### config.mk
export PLATFORM = asap7
export DESIGN_NAME = alu_issue_ctrl
export DESIGN_NICKNAME = d
export VERILOG_FILES = /design/src/rtl/alu_issue_ctrl.sv
export SDC_FILE = /design/constraint.sdc
export NUM_CORES = 1
export LEC_CHECK = 0
export BUFFER_PORTS_ARGS = -buffer_cell BUFx2_ASAP7_75t_R
export CAP_MARGIN = 20
export CORE_MARGIN = 0.75
export CORE_UTILIZATION = 30
export CORNER = TC
export CTS_CLUSTER_SIZE = 20
export DETAILED_ROUTE_END_ITERATION = 6
export SETUP_SLACK_MARGIN = 2.0
export SYNTH_ARGS = -nofsm -noshare
export SYNTH_HDL_FRONTEND = slang
export SYNTH_SLANG_ARGS = --single-unit
### constraint.sdc
# times in ps, capacitances in fF
create_clock -name clk -period 740 [get_ports clk]
set_clock_uncertainty 5 [all_clocks]
set_input_delay 0 -clock clk [delete_from_list [all_inputs] [get_ports clk]]
set_output_delay 0 -clock clk [all_outputs]
set_load 2 [all_outputs]
### src/rtl/alu_issue_ctrl.sv
// rtl/alu_issue_ctrl.sv - execute-stage ALU issue, result capture, write-back and flags sequencer
//
// Purpose:
//    Accepts one decoded ALU operation per req_valid/req_ready handshake,
//    latches its operands and drives them to the ALU. It strobes alu_en for
//    two cycles and captures the results and flag vector. It then writes
//    o1 (and o2 for MUL/IMUL/DIV/IDIV) back to the register file and
//    updates the architectural flags register. A divide with a zero divisor
//    is never issued and raises a single-cycle div_fault instead.
//
// Ports:
//    clk, rst_n            clock (rising edge), asynchronous active-low reset
//    req_*                 decoded operation from decode/regfile-read
//    alu_a/b/func/size/en  registered operation and strobe to the ALU
//    alu_o1/o2/flag        ALU results, valid while alu_en is high
//    wb_we/idx/data        register-file write port
//    flags                 architectural flags register
//    busy                  high whenever the sequencer is not idle
//    div_fault             one-cycle pulse on divide-by-zero
//    op_count, fault_count saturating statistics (ALU_ISSUE_STATS_EN only)
//
// Optional feature macro: ALU_ISSUE_STATS_EN

module alu_issue_ctrl #(
   parameter int WB_IDX_W = 3
) (
   input  logic                clk,
   input  logic                rst_n,
   input  logic                req_valid,
   output logic                req_ready,
   input  logic [4:0]          req_func,
   input  logic                req_size,
   input  logic [31:0]         req_a,
   input  logic [31:0]         req_b,
   input  logic [WB_IDX_W-1:0] req_dst1,
   input  logic [WB_IDX_W-1:0] req_dst2,
   output logic [31:0]         alu_a,
   output logic [31:0]         alu_b,
   output logic [4:0]          alu_func,
   output logic                alu_size,
   output logic                alu_en,
   input  logic [15:0]         alu_o1,
   input  logic [15:0]         alu_o2,
   input  logic [15:0]         alu_flag,
   output logic                wb_we,
   output logic [WB_IDX_W-1:0] wb_idx,
   output logic [15:0]         wb_data,
   output logic [15:0]         flags,
   output logic                busy,
   output logic                div_fault
`ifdef ALU_ISSUE_STATS_EN
   ,
   output logic [15:0]         op_count,
   output logic [7:0]          fault_count
`endif
);

   // ALU opcode encoding shared with the ALU
   localparam logic [4:0] ALU_ADD  = 5'd0;
   localparam logic [4:0] ALU_SUB  = 5'd1;
   localparam logic [4:0] ALU_NEG  = 5'd2;
   localparam logic [4:0] ALU_MUL  = 5'd3;
   localparam logic [4:0] ALU_IMUL = 5'd4;
   localparam logic [4:0] ALU_AND  = 5'd5;
   localparam logic [4:0] ALU_OR   = 5'd6;
   localparam logic [4:0] ALU_XOR  = 5'd7;
   localparam logic [4:0] ALU_SHL  = 5'd8;
   localparam logic [4:0] ALU_SHR  = 5'd9;
   localparam logic [4:0] ALU_SAR  = 5'd10;
   localparam logic [4:0] ALU_ROL  = 5'd11;
   localparam logic [4:0] ALU_ROR  = 5'd12;
   localparam logic [4:0] ALU_INC  = 5'd13;
   localparam logic [4:0] ALU_DEC  = 5'd14;
   localparam logic [4:0] ALU_NOT  = 5'd15;
   localparam logic [4:0] ALU_DIV  = 5'd16;
   localparam logic [4:0] ALU_IDIV = 5'd17;

   // Flag bit positions within alu_flag / flags
   localparam int ALUF_CF = 0;
   localparam int ALUF_ZF = 6;
   localparam int ALUF_SF = 7;
   localparam int ALUF_OF = 11;

   localparam logic [15:0] FLAGS_ARITH = (16'd1 << ALUF_CF) | (16'd1 << ALUF_OF) |
                                         (16'd1 << ALUF_ZF) | (16'd1 << ALUF_SF);
   localparam logic [15:0] FLAGS_INCDEC = (16'd1 << ALUF_ZF) | (16'd1 << ALUF_SF);

   typedef enum logic [2:0] {
      S_IDLE  = 3'd0,
      S_ISSUE = 3'd1,
      S_CAPT  = 3'd2,
      S_WB1   = 3'd3,
      S_WB2   = 3'd4,
      S_FAULT = 3'd5
   } state_t;

   state_t                r_state;
   logic                  r_req_ready;
   logic [31:0]           r_alu_a;
   logic [31:0]           r_alu_b;
   logic [4:0]            r_alu_func;
   logic                  r_alu_size;
   logic                  r_alu_en;
   logic [WB_IDX_W-1:0]   r_dst1;
   logic [WB_IDX_W-1:0]   r_dst2;
   logic [15:0]           r_o2;
   logic                  r_wb_we;
   logic [WB_IDX_W-1:0]   r_wb_idx;
   logic [15:0]           r_wb_data;
   logic [15:0]           r_flags;
   logic                  r_busy;
   logic                  r_div_fault;

   logic                  w_div_zero;
   logic                  w_two_result;
   logic [15:0]           w_flag_mask;
   logic [15:0]           w_o1_wb;
   logic [15:0]           w_o2_wb;

   // Divisor is checked on the incoming request so a zero divide never
   // reaches the ALU; only the operand width's low bits matter.
   always_comb begin
      w_div_zero = 1'b0;
      if ((req_func == ALU_DIV) || (req_func == ALU_IDIV)) begin
         w_div_zero = req_size ? (req_a[15:0] == 16'h0000) : (req_a[7:0] == 8'h00);
      end
   end

   always_comb begin
      w_two_result = 1'b0;
      case (r_alu_func)
         ALU_MUL, ALU_IMUL, ALU_DIV, ALU_IDIV: w_two_result = 1'b1;
         default:                              w_two_result = 1'b0;
      endcase
   end

   // Which architectural flag bits the latched op is allowed to overwrite.
   // NOT, DIV, IDIV and unassigned opcodes leave the flags untouched.
   always_comb begin
      w_flag_mask = 16'h0000;
      case (r_alu_func)
         ALU_ADD, ALU_SUB, ALU_NEG, ALU_MUL, ALU_IMUL,
         ALU_AND, ALU_OR, ALU_XOR,
         ALU_SHL, ALU_SHR, ALU_SAR, ALU_ROL, ALU_ROR: w_flag_mask = FLAGS_ARITH;
         ALU_INC, ALU_DEC:                           w_flag_mask = FLAGS_INCDEC;
         default:                                     w_flag_mask = 16'h0000;
      endcase
   end

   // Byte ops write back a zero-extended byte.
   always_comb begin
      w_o1_wb = r_alu_size ? alu_o1 : {8'h00, alu_o1[7:0]};
      w_o2_wb = r_alu_size ? alu_o2 : {8'h00, alu_o2[7:0]};
   end

   always_ff @(posedge clk or negedge rst_n) begin
      if (!rst_n) begin
         r_state     <= S_IDLE;
         r_req_ready <= 1'b1;
         r_alu_a     <= 32'h0;
         r_alu_b     <= 32'h0;
         r_alu_func  <= 5'h0;
         r_alu_size  <= 1'b0;
         r_alu_en    <= 1'b0;
         r_dst1      <= '0;
         r_dst2      <= '0;
         r_o2        <= 16'h0;
         r_wb_we     <= 1'b0;
         r_wb_idx    <= '0;
         r_wb_data   <= 16'h0;
         r_flags     <= 16'h0;
         r_busy      <= 1'b0;
         r_div_fault <= 1'b0;
      end else begin
         r_div_fault <= 1'b0;
         case (r_state)
            S_IDLE: begin
               if (req_valid) begin
                  r_alu_a     <= req_a;
                  r_alu_b     <= req_b;
                  r_alu_func  <= req_func;
                  r_alu_size  <= req_size;
                  r_dst1      <= req_dst1;
                  r_dst2      <= req_dst2;
                  r_req_ready <= 1'b0;
                  r_busy      <= 1'b1;
                  if (w_div_zero) begin
                     r_div_fault <= 1'b1;
                     r_state     <= S_FAULT;
                  end else begin
                     r_alu_en    <= 1'b1;
                     r_state     <= S_ISSUE;
                  end
               end
            end

            // en held through CAPT because ALU outputs are only valid while
            // en is high.
            S_ISSUE: begin
               r_state <= S_CAPT;
            end

            S_CAPT: begin
               r_alu_en  <= 1'b0;
               r_flags   <= (r_flags & ~w_flag_mask) | (alu_flag & w_flag_mask);
               r_o2      <= w_o2_wb;
               r_wb_we   <= 1'b1;
               r_wb_idx  <= r_dst1;
               r_wb_data <= w_o1_wb;
               r_state   <= S_WB1;
            end

            S_WB1: begin
               if (w_two_result) begin
                  r_wb_idx  <= r_dst2;
                  r_wb_data <= r_o2;
                  r_state   <= S_WB2;
               end else begin
                  r_wb_we     <= 1'b0;
                  r_req_ready <= 1'b1;
                  r_busy      <= 1'b0;
                  r_state     <= S_IDLE;
               end
            end

            S_WB2: begin
               r_wb_we     <= 1'b0;
               r_req_ready <= 1'b1;
               r_busy      <= 1'b0;
               r_state     <= S_IDLE;
            end

            S_FAULT: begin
               r_req_ready <= 1'b1;
               r_busy      <= 1'b0;
               r_state     <= S_IDLE;
            end

            default: begin
               r_alu_en    <= 1'b0;
               r_wb_we     <= 1'b0;
               r_req_ready <= 1'b1;
               r_busy      <= 1'b0;
               r_state     <= S_IDLE;
            end
         endcase
      end
   end

   assign req_ready = r_req_ready;
   assign alu_a     = r_alu_a;
   assign alu_b     = r_alu_b;
   assign alu_func  = r_alu_func;
   assign alu_size  = r_alu_size;
   assign alu_en    = r_alu_en;
   assign wb_we     = r_wb_we;
   assign wb_idx    = r_wb_idx;
   assign wb_data   = r_wb_data;
   assign flags     = r_flags;
   assign busy      = r_busy;
   assign div_fault = r_div_fault;

`ifdef ALU_ISSUE_STATS_EN
   logic [15:0] r_op_count;
   logic [7:0]  r_fault_count;

   // An op is counted on its ISSUE->CAPT step, a fault while in FAULT.
   always_ff @(posedge clk or negedge rst_n) begin
      if (!rst_n) begin
         r_op_count    <= 16'h0;
         r_fault_count <= 8'h0;
      end else begin
         if ((r_state == S_ISSUE) && (r_op_count != 16'hFFFF)) begin
            r_op_count <= r_op_count + 16'd1;
         end
         if ((r_state == S_FAULT) && (r_fault_count != 8'hFF)) begin
            r_fault_count <= r_fault_count + 8'd1;
         end
      end
   end

   assign op_count    = r_op_count;
   assign fault_count = r_fault_count;
`endif

endmodule

After elaboration in Yosys (flattened, before gate mapping)
Memories as Yosys holds them, arrays and structs flattened.
Cells that the tools add are included.
{ "op_classes": {"n_reduce_logical": 14, "n_eq_ne": 15, "bitwise": 7, "n_mux": 27} }
{ "op_table": {"columns": ["cell", "n"], "rows": [
  ["$mux 16", 4],
  ["$and 16x16->16", 2],
  ["$pmux 16 s2", 1],
  ["$eq 5x5->1 const B", 4],
  ["$logic_not 16->1", 1],
  ["$not 16->16", 1],
  ["$or 16x16->16", 1],
  ["$mux 1", 12],
  ["$mux 3", 4],
  ["$pmux 3 s4", 1],
  ["$pmux 1 s3", 3],
  ["$logic_not 8->1", 1],
  ["$ne 2x2->1 const B", 4],
  ["$reduce_or 4->1", 2],
  ["$eq 3x2->1 const B", 2],
  ["$eq 3x3->1 const B", 2],
  ["$pmux 3 s2", 1],
  ["$reduce_and 2->1", 3],
  ["$reduce_and 3->1", 2],
  ["$eq 5x2->1 const B", 1],
  ["$eq 5x3->1 const B", 1],
  ["$eq 3x1->1 const B", 1],
  ["$logic_not 3->1", 1],
  ["$not 1->1", 3],
  ["5 further kinds", 5]
]} }
{ "word_totals": {"mem_bits_ro": 64, "memories": 1, "ff_bits": 135, "out_inout_bits": 110, "in_bits": 127} }
{ "memory_table": {"columns": ["name", "words", "width", "read_ports", "rd_clocked_by_memory_dff", "wr", "line", "source"], "rows": [
  ["(no name shown)", 16, 4, 1, 0, 0, "141", "case (r_alu_func)"]
]} }

Longest topological paths before layout
Gate-level depths: netlist of run 1.
{ "logic_depth": {"depth_word": 6, "mapped_depth": 8, "depth_no_buf": 5} }

Worst setup path before layout of run 1
Ideal clock, no wire load.
{ "synth_timing": {"path_kind": "flip-flop to flip-flop", "startpoint": "reg r_alu_func[4], in the netlist alu_func[4]", "endpoint": "reg r_wb_data[0], in the netlist wb_data[0]", "setup_ps": 18.8, "period_less_slack_ps": 289.8, "required_time_ps": 716.2, "path_slack_ps": 450.2, "path_stages_with_launch": 7, "t_arrival_ps": 266.0, "path_cell_list": "DFFASRHQNx1 OA211x2 OR5x1 OA21x2 BUFx6f NAND2x1 OA21x2"} }
{ "synth_between": {"elab_chain_len": 5, "word_cells_on_any_way": 8, "classes_between": "eq/ne: 5; mux: 1; reduce/logical: 2"} }
{ "synth_lines": {"columns": ["item", "line", "source"], "rows": [
  ["start: declaration", "101", "logic [4:0] r_alu_func;"],
  ["start signal: assignment", "181", "r_alu_func <= req_func;"],
  ["$eq 5x2->1, or another cell as far along", "131", "case (r_alu_func)"],
  ["$reduce_or 4->1 (*)", "131", null],
  ["$mux 1 (*)", "131", null],
  ["$ne 2x2->1 (no source line) (*)", null, null],
  ["$reduce_and 2->1 (no source line) (*)", null, null],
  ["end signal: assignment", "209", "r_wb_data <= w_o1_wb;"],
  ["end signal: assignment", "216", "r_wb_data <= r_o2;"],
  ["end: declaration", "109", "logic [15:0] r_wb_data;"]
]} }
Mark *: on every way between the ends. The rest lies on a longest branch, timed or not.
A chain may end at the register's enable or synchronous reset.

Worst setup path after layout of run 1
{ "layout_timing": {"startpoint": "reg r_state[2]", "endpoint": "reg r_alu_b[13], in the netlist alu_b[13]"} }
{ "layout_between": {"elab_chain_len": 2} }
{ "layout_lines": {"columns": ["item", "line", "source"], "rows": [
  ["start: declaration", "97", "state_t r_state;"],
  ["start signal: assignment", "158", "r_state <= S_IDLE;"],
  ["start signal: assignment", "189", "r_state <= S_FAULT;"],
  ["start signal: assignment", "192", "r_state <= S_ISSUE;"],
  ["$logic_not 3->1", "176", "case (r_state)"],
  ["$reduce_and 2->1 (no source line)", null, null],
  ["end signal: assignment", "180", "r_alu_b <= req_b;"],
  ["end: declaration", "100", "logic [31:0] r_alu_b;"]
]} }
Every way passes these cells.

==> impl_metrics.ini, run 1 <==
[outcome]
status = finished, violations left
violations = hold timing

[cts]
cts_tree = done
cts_buffers = 17
h-tree-depth = 4
path_clk_slew_ps = 15
cts_buffer_depth = 2
insertion_delay_ps = 84
clock-sinks = 123
cts_setup_buffers = 0
cts_resized = 0
clock-root-buffer = BUFx4

[die]
dieArea_um2 = 331
initial_core_util = 0.305
die_h_um = 18.2
rows = 61
io_pins = 237
coreArea_um2 = 274
die_x_um = 18.2

[hold_path]
worstHoldEndpoint = alu_func[0]
hold_class = in2reg
min_from = req_func[0]
hold_depth = 5

[setup_path]
cp-end-kind = flip-flop
max_stage_delay_ps = 98
crit_family = buffers and inverters
reg2reg_to = alu_b[13]
critPathKind = reg2reg
cp.required_ps = 812
slowest_stage = DFFASRHQNx1
path_buf_inv = 3
crit_arrival_ps = 460
worst_r2r_path_depth = 6
crit_path_start_kind = flip-flop
r2r-start = r_state[2]
path_max_fanout = 69
rrSetupSlack_ps = 352
crit_chain = AND4x1 > BUFx6f > BUFx24 > NOR2x1 > AO21x1 > BUFx2

[synth]
synthDistinctLibCells = 30
synth.area.top_cells = DFFASRHQNx1, AO21x1, NOR2x1
netlist.area_leader.share = 0.558
yosysWarnings = 1
yosys_register_bits = 123
synthCells = 584
syn_area_per_cell_um2 = 0.143
synth_top_area_cell = DFFASRHQNx1
ys_seq_area_frac = 0.558
synth_area_um2 = 83.6

[detailed_routing]
drtPass1Iterations = 4
dr_wl_m4_um = 208
drtAntennaViolNets = 0
viasPerCell = 5.47
wl_m2_um = 809
vias = 8218
routedWlPerCell_um = 1.55
dr_wl_m3_mm = 1.17
drt_wl_total_mm = 2.33
drcViolationCount = 0
first_iter_violations = 204

[timing]
rsz0062_at_grt = no
worst_pin_slew_ps = 259
fin_crit_ps = 388
fin_setup_tns_ps = 0
finalSetupViolations = 0
fmax_mhz = 2580
hold-worst-slack_ps = -16.5
fin_crit_sh = 0.524
final_hold_viol_count = 32
relSlewSlack = 0.190
drv_slew = 0

[global_routing]
grt.overflow.total = 0
grt_pass1_wl_mm = 3.10
grt_usage = 0.0734
grt_max_degree = 124
grt_pass1_vias = 6734

[power_and_ir_drop]
finalPower_mw = 1.25
p_leak_nw = 103
powerDensity_nw_per_um2 = 8660
ir_drop_v = 0.00486

[final_layout]
area_growth_syn_to_layout_pct = 73.1
num_antenna_cells = 0
nets = 1495
final_cell_mix = BUFx2, DFFASRHQNx1, TIEHIx1, AO21x1, INVx1
layout_commonest_cell = BUFx2
layout-drive-gt1-share = 0.545

[placement]
portBuffers = 212
gp_congestion = 0.544
hpwl_mm = 1.29

[job]
drv_cap = 0
repair_timing:
item,4_1_cts,5_1_grt
setup endpoints to repair,0,0
hold endpoints to repair,238,239
hold buffers,210,251
metal layers:
layer / global-route usage / part of all wire / vias to the layer above
M5: 0.0301 / 0.062 / 0
M3: 0.147 / 0.50 / 506
M7: 0 / 0 / -
M2: 0.155 / 0.35 / 4298
M1: - / - / 3254
M6: 0 / 0 / 0
M4: 0.0292 / 0.089 / 160
power by group:
group	total, mW	internal, mW	leakage, nW	switching (mW)
Clock	0.212	0.116	7.26	0.0961
Combinational	0.641	0.349	74.4	0.292
Sequential	0.399	0.326	20.9	0.0730
final cells by class:
| class | instances | area (um^2) |
|---|---|---|
| Clock buffer | 19 | 3.78 |
| Clock inverter | 13 | 1.72 |
| Inverter | 110 | 4.83 |
| Timing Repair Buffer | 677 | 50.0 |
| Fill cell | 1323 | 129 |
| Sequential cell | 123 | 46.6 |
| Tap cell | 122 | 3.56 |
| Multi-Input combinational cell | 304 | 28.3 |
| Tie cell | 135 | 5.90 |
stage by stage:
stage	cells	setup slack, ps	util	instance area, um^2	hold WS [ps]
floorplan	717	450	-	89.4	-31.7
global placement	1009	390	0.383	105	19.6
detailed placement	1009	389	0.383	105	19.8
CTS	1251	368	0.459	126	-69.3
global route	1503	351	0.528	145	-21.0
finish	1503	352	0.528	145	-16.5
synthesized netlist by cell type:
cell         number
AO21x2            7
AND3x1           10
INVx2             1
OAI22x1           1
OR3x1             2
AND2x2            6
OA21x2           13
OR2x2             2
AND4x1            1
OA211x2          11
TIELOx1           1
NOR2x1           96
INVx1           109
DFFASRHQNx1     123
BUFx4f            2
AOI211x1          5
OR4x1             3
AOI21x1           1
BUFx6f            3
AO21x1          116
OA22x2            2
NAND3x1           1
BUFx3            11
OR5x1             4
NAND2x1          20
BUFx2            29
AOI22x1           1
AO22x2            1
TIEHIx1           1
AO221x1           1
kinds of logic (layout without fill, tap and decap cells):
kind of cell | after synthesis | after routing | synth area share
compound gates | 159 | 159 | 0.184
buf+inv | 155 | 819 | 0.103
other cells | 2 | 135 | 0.00105
simple gates | 145 | 145 | 0.155
flops | 123 | 123 | 0.558
worst register-to-register path: cells and delay by family, from the launching register on:
family / cells / stage delay, ps
simple gates: 2 / 129
buf+inv: 3 / 121
flops: 1 / 98
compound gates: 1 / 29
how the worst max path moves through the flow:
stage | from | to | cells after the start
after floorplan | alu_func[4] | wb_data[0] | 6
after CTS | r_state[2] | flags[6] | 6
after global placement | r_state[2] | flags[6] | 5
after detailed placement | r_state[2] | flags[6] | 5
final | r_state[2] | alu_b[13] | 6
after global routing | r_state[2] | flags[6] | 6
flip-flops by register name, summed over array words and instances, names as in the netlist:
name / cells
wb_idx: 3
alu_en: 1
alu_func: 5
r_state: 3
flags: 4
wb_we: 1
r_o2: 16
r_dst1: 3
r_dst2: 3
alu_size: 1
busy: 1
div_fault: 1
req_ready: 1
alu_b: 32
alu_a: 32
wb_data: 16
(Power assumes the default switching activity.)
==> inputs of run 2 (changes only) <==
==> constraint.sdc (replaced) <==
# times in ps, capacitances in fF
create_clock -name clk -period 375 [get_ports clk]
set_clock_uncertainty 5 [all_clocks]
set_input_delay 0 -clock clk [delete_from_list [all_inputs] [get_ports clk]]
set_output_delay 0 -clock clk [all_outputs]
set_load 2 [all_outputs]
==> run 2 against run 1 <==
  * The flow still finishes with violations (hold timing)
  * Core utilization is 0.26 points higher
  * First-iteration DRC count is 4.4% lower
  * Register-to-register slack got worse by 340 ps
  * Sequential power up 95%
  * Clock power grew 97%
  * Sequential share of layout area decreased by 0.16 points
  * Critical path depth unchanged
  * Wire length is 2.5% higher
  * Hold slack got worse by 16 ps
  * Highest routed layer unchanged
  * Combinational power is 100% higher
  * Final cell count grew 0.93%
==> impl_metrics.ini, run 2 (synthesized netlist as in run 1, its figures left out) <==
[hold_path]
min_from = req_a[20]
hold_class = in2reg

[timing]
fin_crit_sh = 0.957
relSlewSlack = 0.270
fmax_mhz = 2790
finalSetupViolations = 0
final_hold_viol_count = 34
drv_slew = 0
worst_pin_slew_ps = 234
fin_crit_ps = 359
hold-worst-slack_ps = -32.1
rsz0062_at_grt = no
fin_setup_tns_ps = 0

[cts]
clock-sinks = 123
clock-root-buffer = BUFx4
h-tree-depth = 4
insertion_delay_ps = 84
cts_tree = done
path_clk_slew_ps = 15
cts_buffer_depth = 2
cts_buffers = 17

[final_layout]
layout_commonest_cell = BUFx2
layout-drive-gt1-share = 0.549
post-route-cell-area_um2 = 145
nets = 1509
area_growth_syn_to_layout_pct = 74.0
final_cell_mix = BUFx2, DFFASRHQNx1, TIEHIx1, AO21x1, INVx1
num_antenna_cells = 0

[setup_path]
critPathLaunch = r_state[1]
cp.required_ps = 446
slowest_stage = DFFASRHQNx1
r2r-start = r_state[1]
critPathKind = reg2reg
crit_arrival_ps = 429
path_max_fanout = 110
crit_chain = BUFx3 > AND4x1 > BUFx24 > NOR2x1 > AO21x1 > BUFx2
max_stage_delay_ps = 73
crit_path_start_kind = flip-flop
cp-end-kind = flip-flop

[placement]
placed_area_um2 = 106
gp_congestion = 0.541
portBuffers = 212
hpwl_mm = 1.34

[die]
die_x_um = 18.2
initial_core_util = 0.305
coreArea_um2 = 274
dieArea_um2 = 331
rows = 61
die_h_um = 18.2
io_pins = 237

[detailed_routing]
viasPerCell = 5.48
drtPass1Iterations = 4
vias = 8316
first_iter_violations = 195
drt_wl_total_mm = 2.39
drtAntennaViolNets = 0
drcViolationCount = 0
routedWlPerCell_um = 1.57

[power_and_ir_drop]
p_leak_nw = 104
finalPower_mw = 2.48
pwr-share-clk = 0.168
p_int_mw = 1.59
seq_power_share = 0.314
ir_drop_v = 0.00676
combPwrFrac = 0.518
power.share.switching = 0.359
powerDensity_nw_per_um2 = 17000
switchingPower_uw = 890

[global_routing]
grt_pass1_wl_mm = 3.15
grt.overflow.total = 0
grt_usage = 0.0748
grt_max_degree = 111
grt_pass1_vias = 6941

[outcome]
violations = hold timing
status = finished, violations left

[job]
drv_cap = 0
## run 2: changes by cell type in the layout (fill, tap and decap cells not counted), sizes merged
cell and change:
BUF +19, INV -3, CKINVDC -2
## run 2: final cells by class
cell class / count / area (um^2)
well taps: 122 / 3.56
clock buffers: 24 / 4.48
multi-input cells: 304 / 28.3
flip-flops and latches: 123 / 46.6
inverters: 110 / 4.83
clock inverters: 8 / 0.671
tie cells: 135 / 5.90
repair buffers: 691 / 51.0
fillers: 1296 / 129
## run 2: worst paths after layout
| kind | to | cells after the start | slack [ps] |
|---|---|---|---|
| min in group asynchronous | alu_a[22] | 6 | -3 |
| setup reg to reg | alu_a[30] | 6 | 16 |
| max in group asynchronous | req_ready | 5 | 256 |
| hold reg to reg | req_ready | 1 | 52 |
| hold / removal | alu_a[20] | 4 | -32 |
| setup / recovery | alu_a[30] | 6 | 16 |
## run 2: what timing repair did
action	in CTS	in global routing
hold buffers	212	254
resized for setup	0	0
setup buffers	0	0
hold endpoints to repair	160	117
## run 2: per-stage QoR
step,instances,setup slack [ps],hold WS (ps),utilization
after global routing,1517,28.7,-38.4,0.531
after global placement,1019,62.2,18.2,0.388
after CTS,1263,54.8,-69.9,0.463
final,1517,16.3,-32.1,0.531
after floorplan,717,85.2,-31.7,-
after detailed placement,1019,59.9,17.9,0.388
## run 2: power groups by stage
stage,registers (mW),clock network (mW),logic [mW]
2_1_floorplan,0.769,0,0.771
3_3_place_gp,0.781,0,1.00
3_5_place_dp,0.781,0,1.01
4_1_cts,0.775,0.425,1.17
5_1_grt,0.788,0.439,1.35
6_report,0.777,0.417,1.28
## run 2: critical path, delay by kind of cell, from the launching register on
kind / cells / cell delay [ps]
AND/OR/NAND/NOR: 2 / 80
AO/OA/AOI/OAI: 1 / 29
buffers and inverters: 3 / 93
flip-flops: 1 / 73
## run 2: layer usage
metal	wire length, um	GRT usage	vias to the layer above
M7	0	0	-
M6	0	0	0
M5	133	0.0311	0
M3	1230	0.152	528
M1	-	-	3282
M4	210	0.0289	167
M2	811	0.156	4339
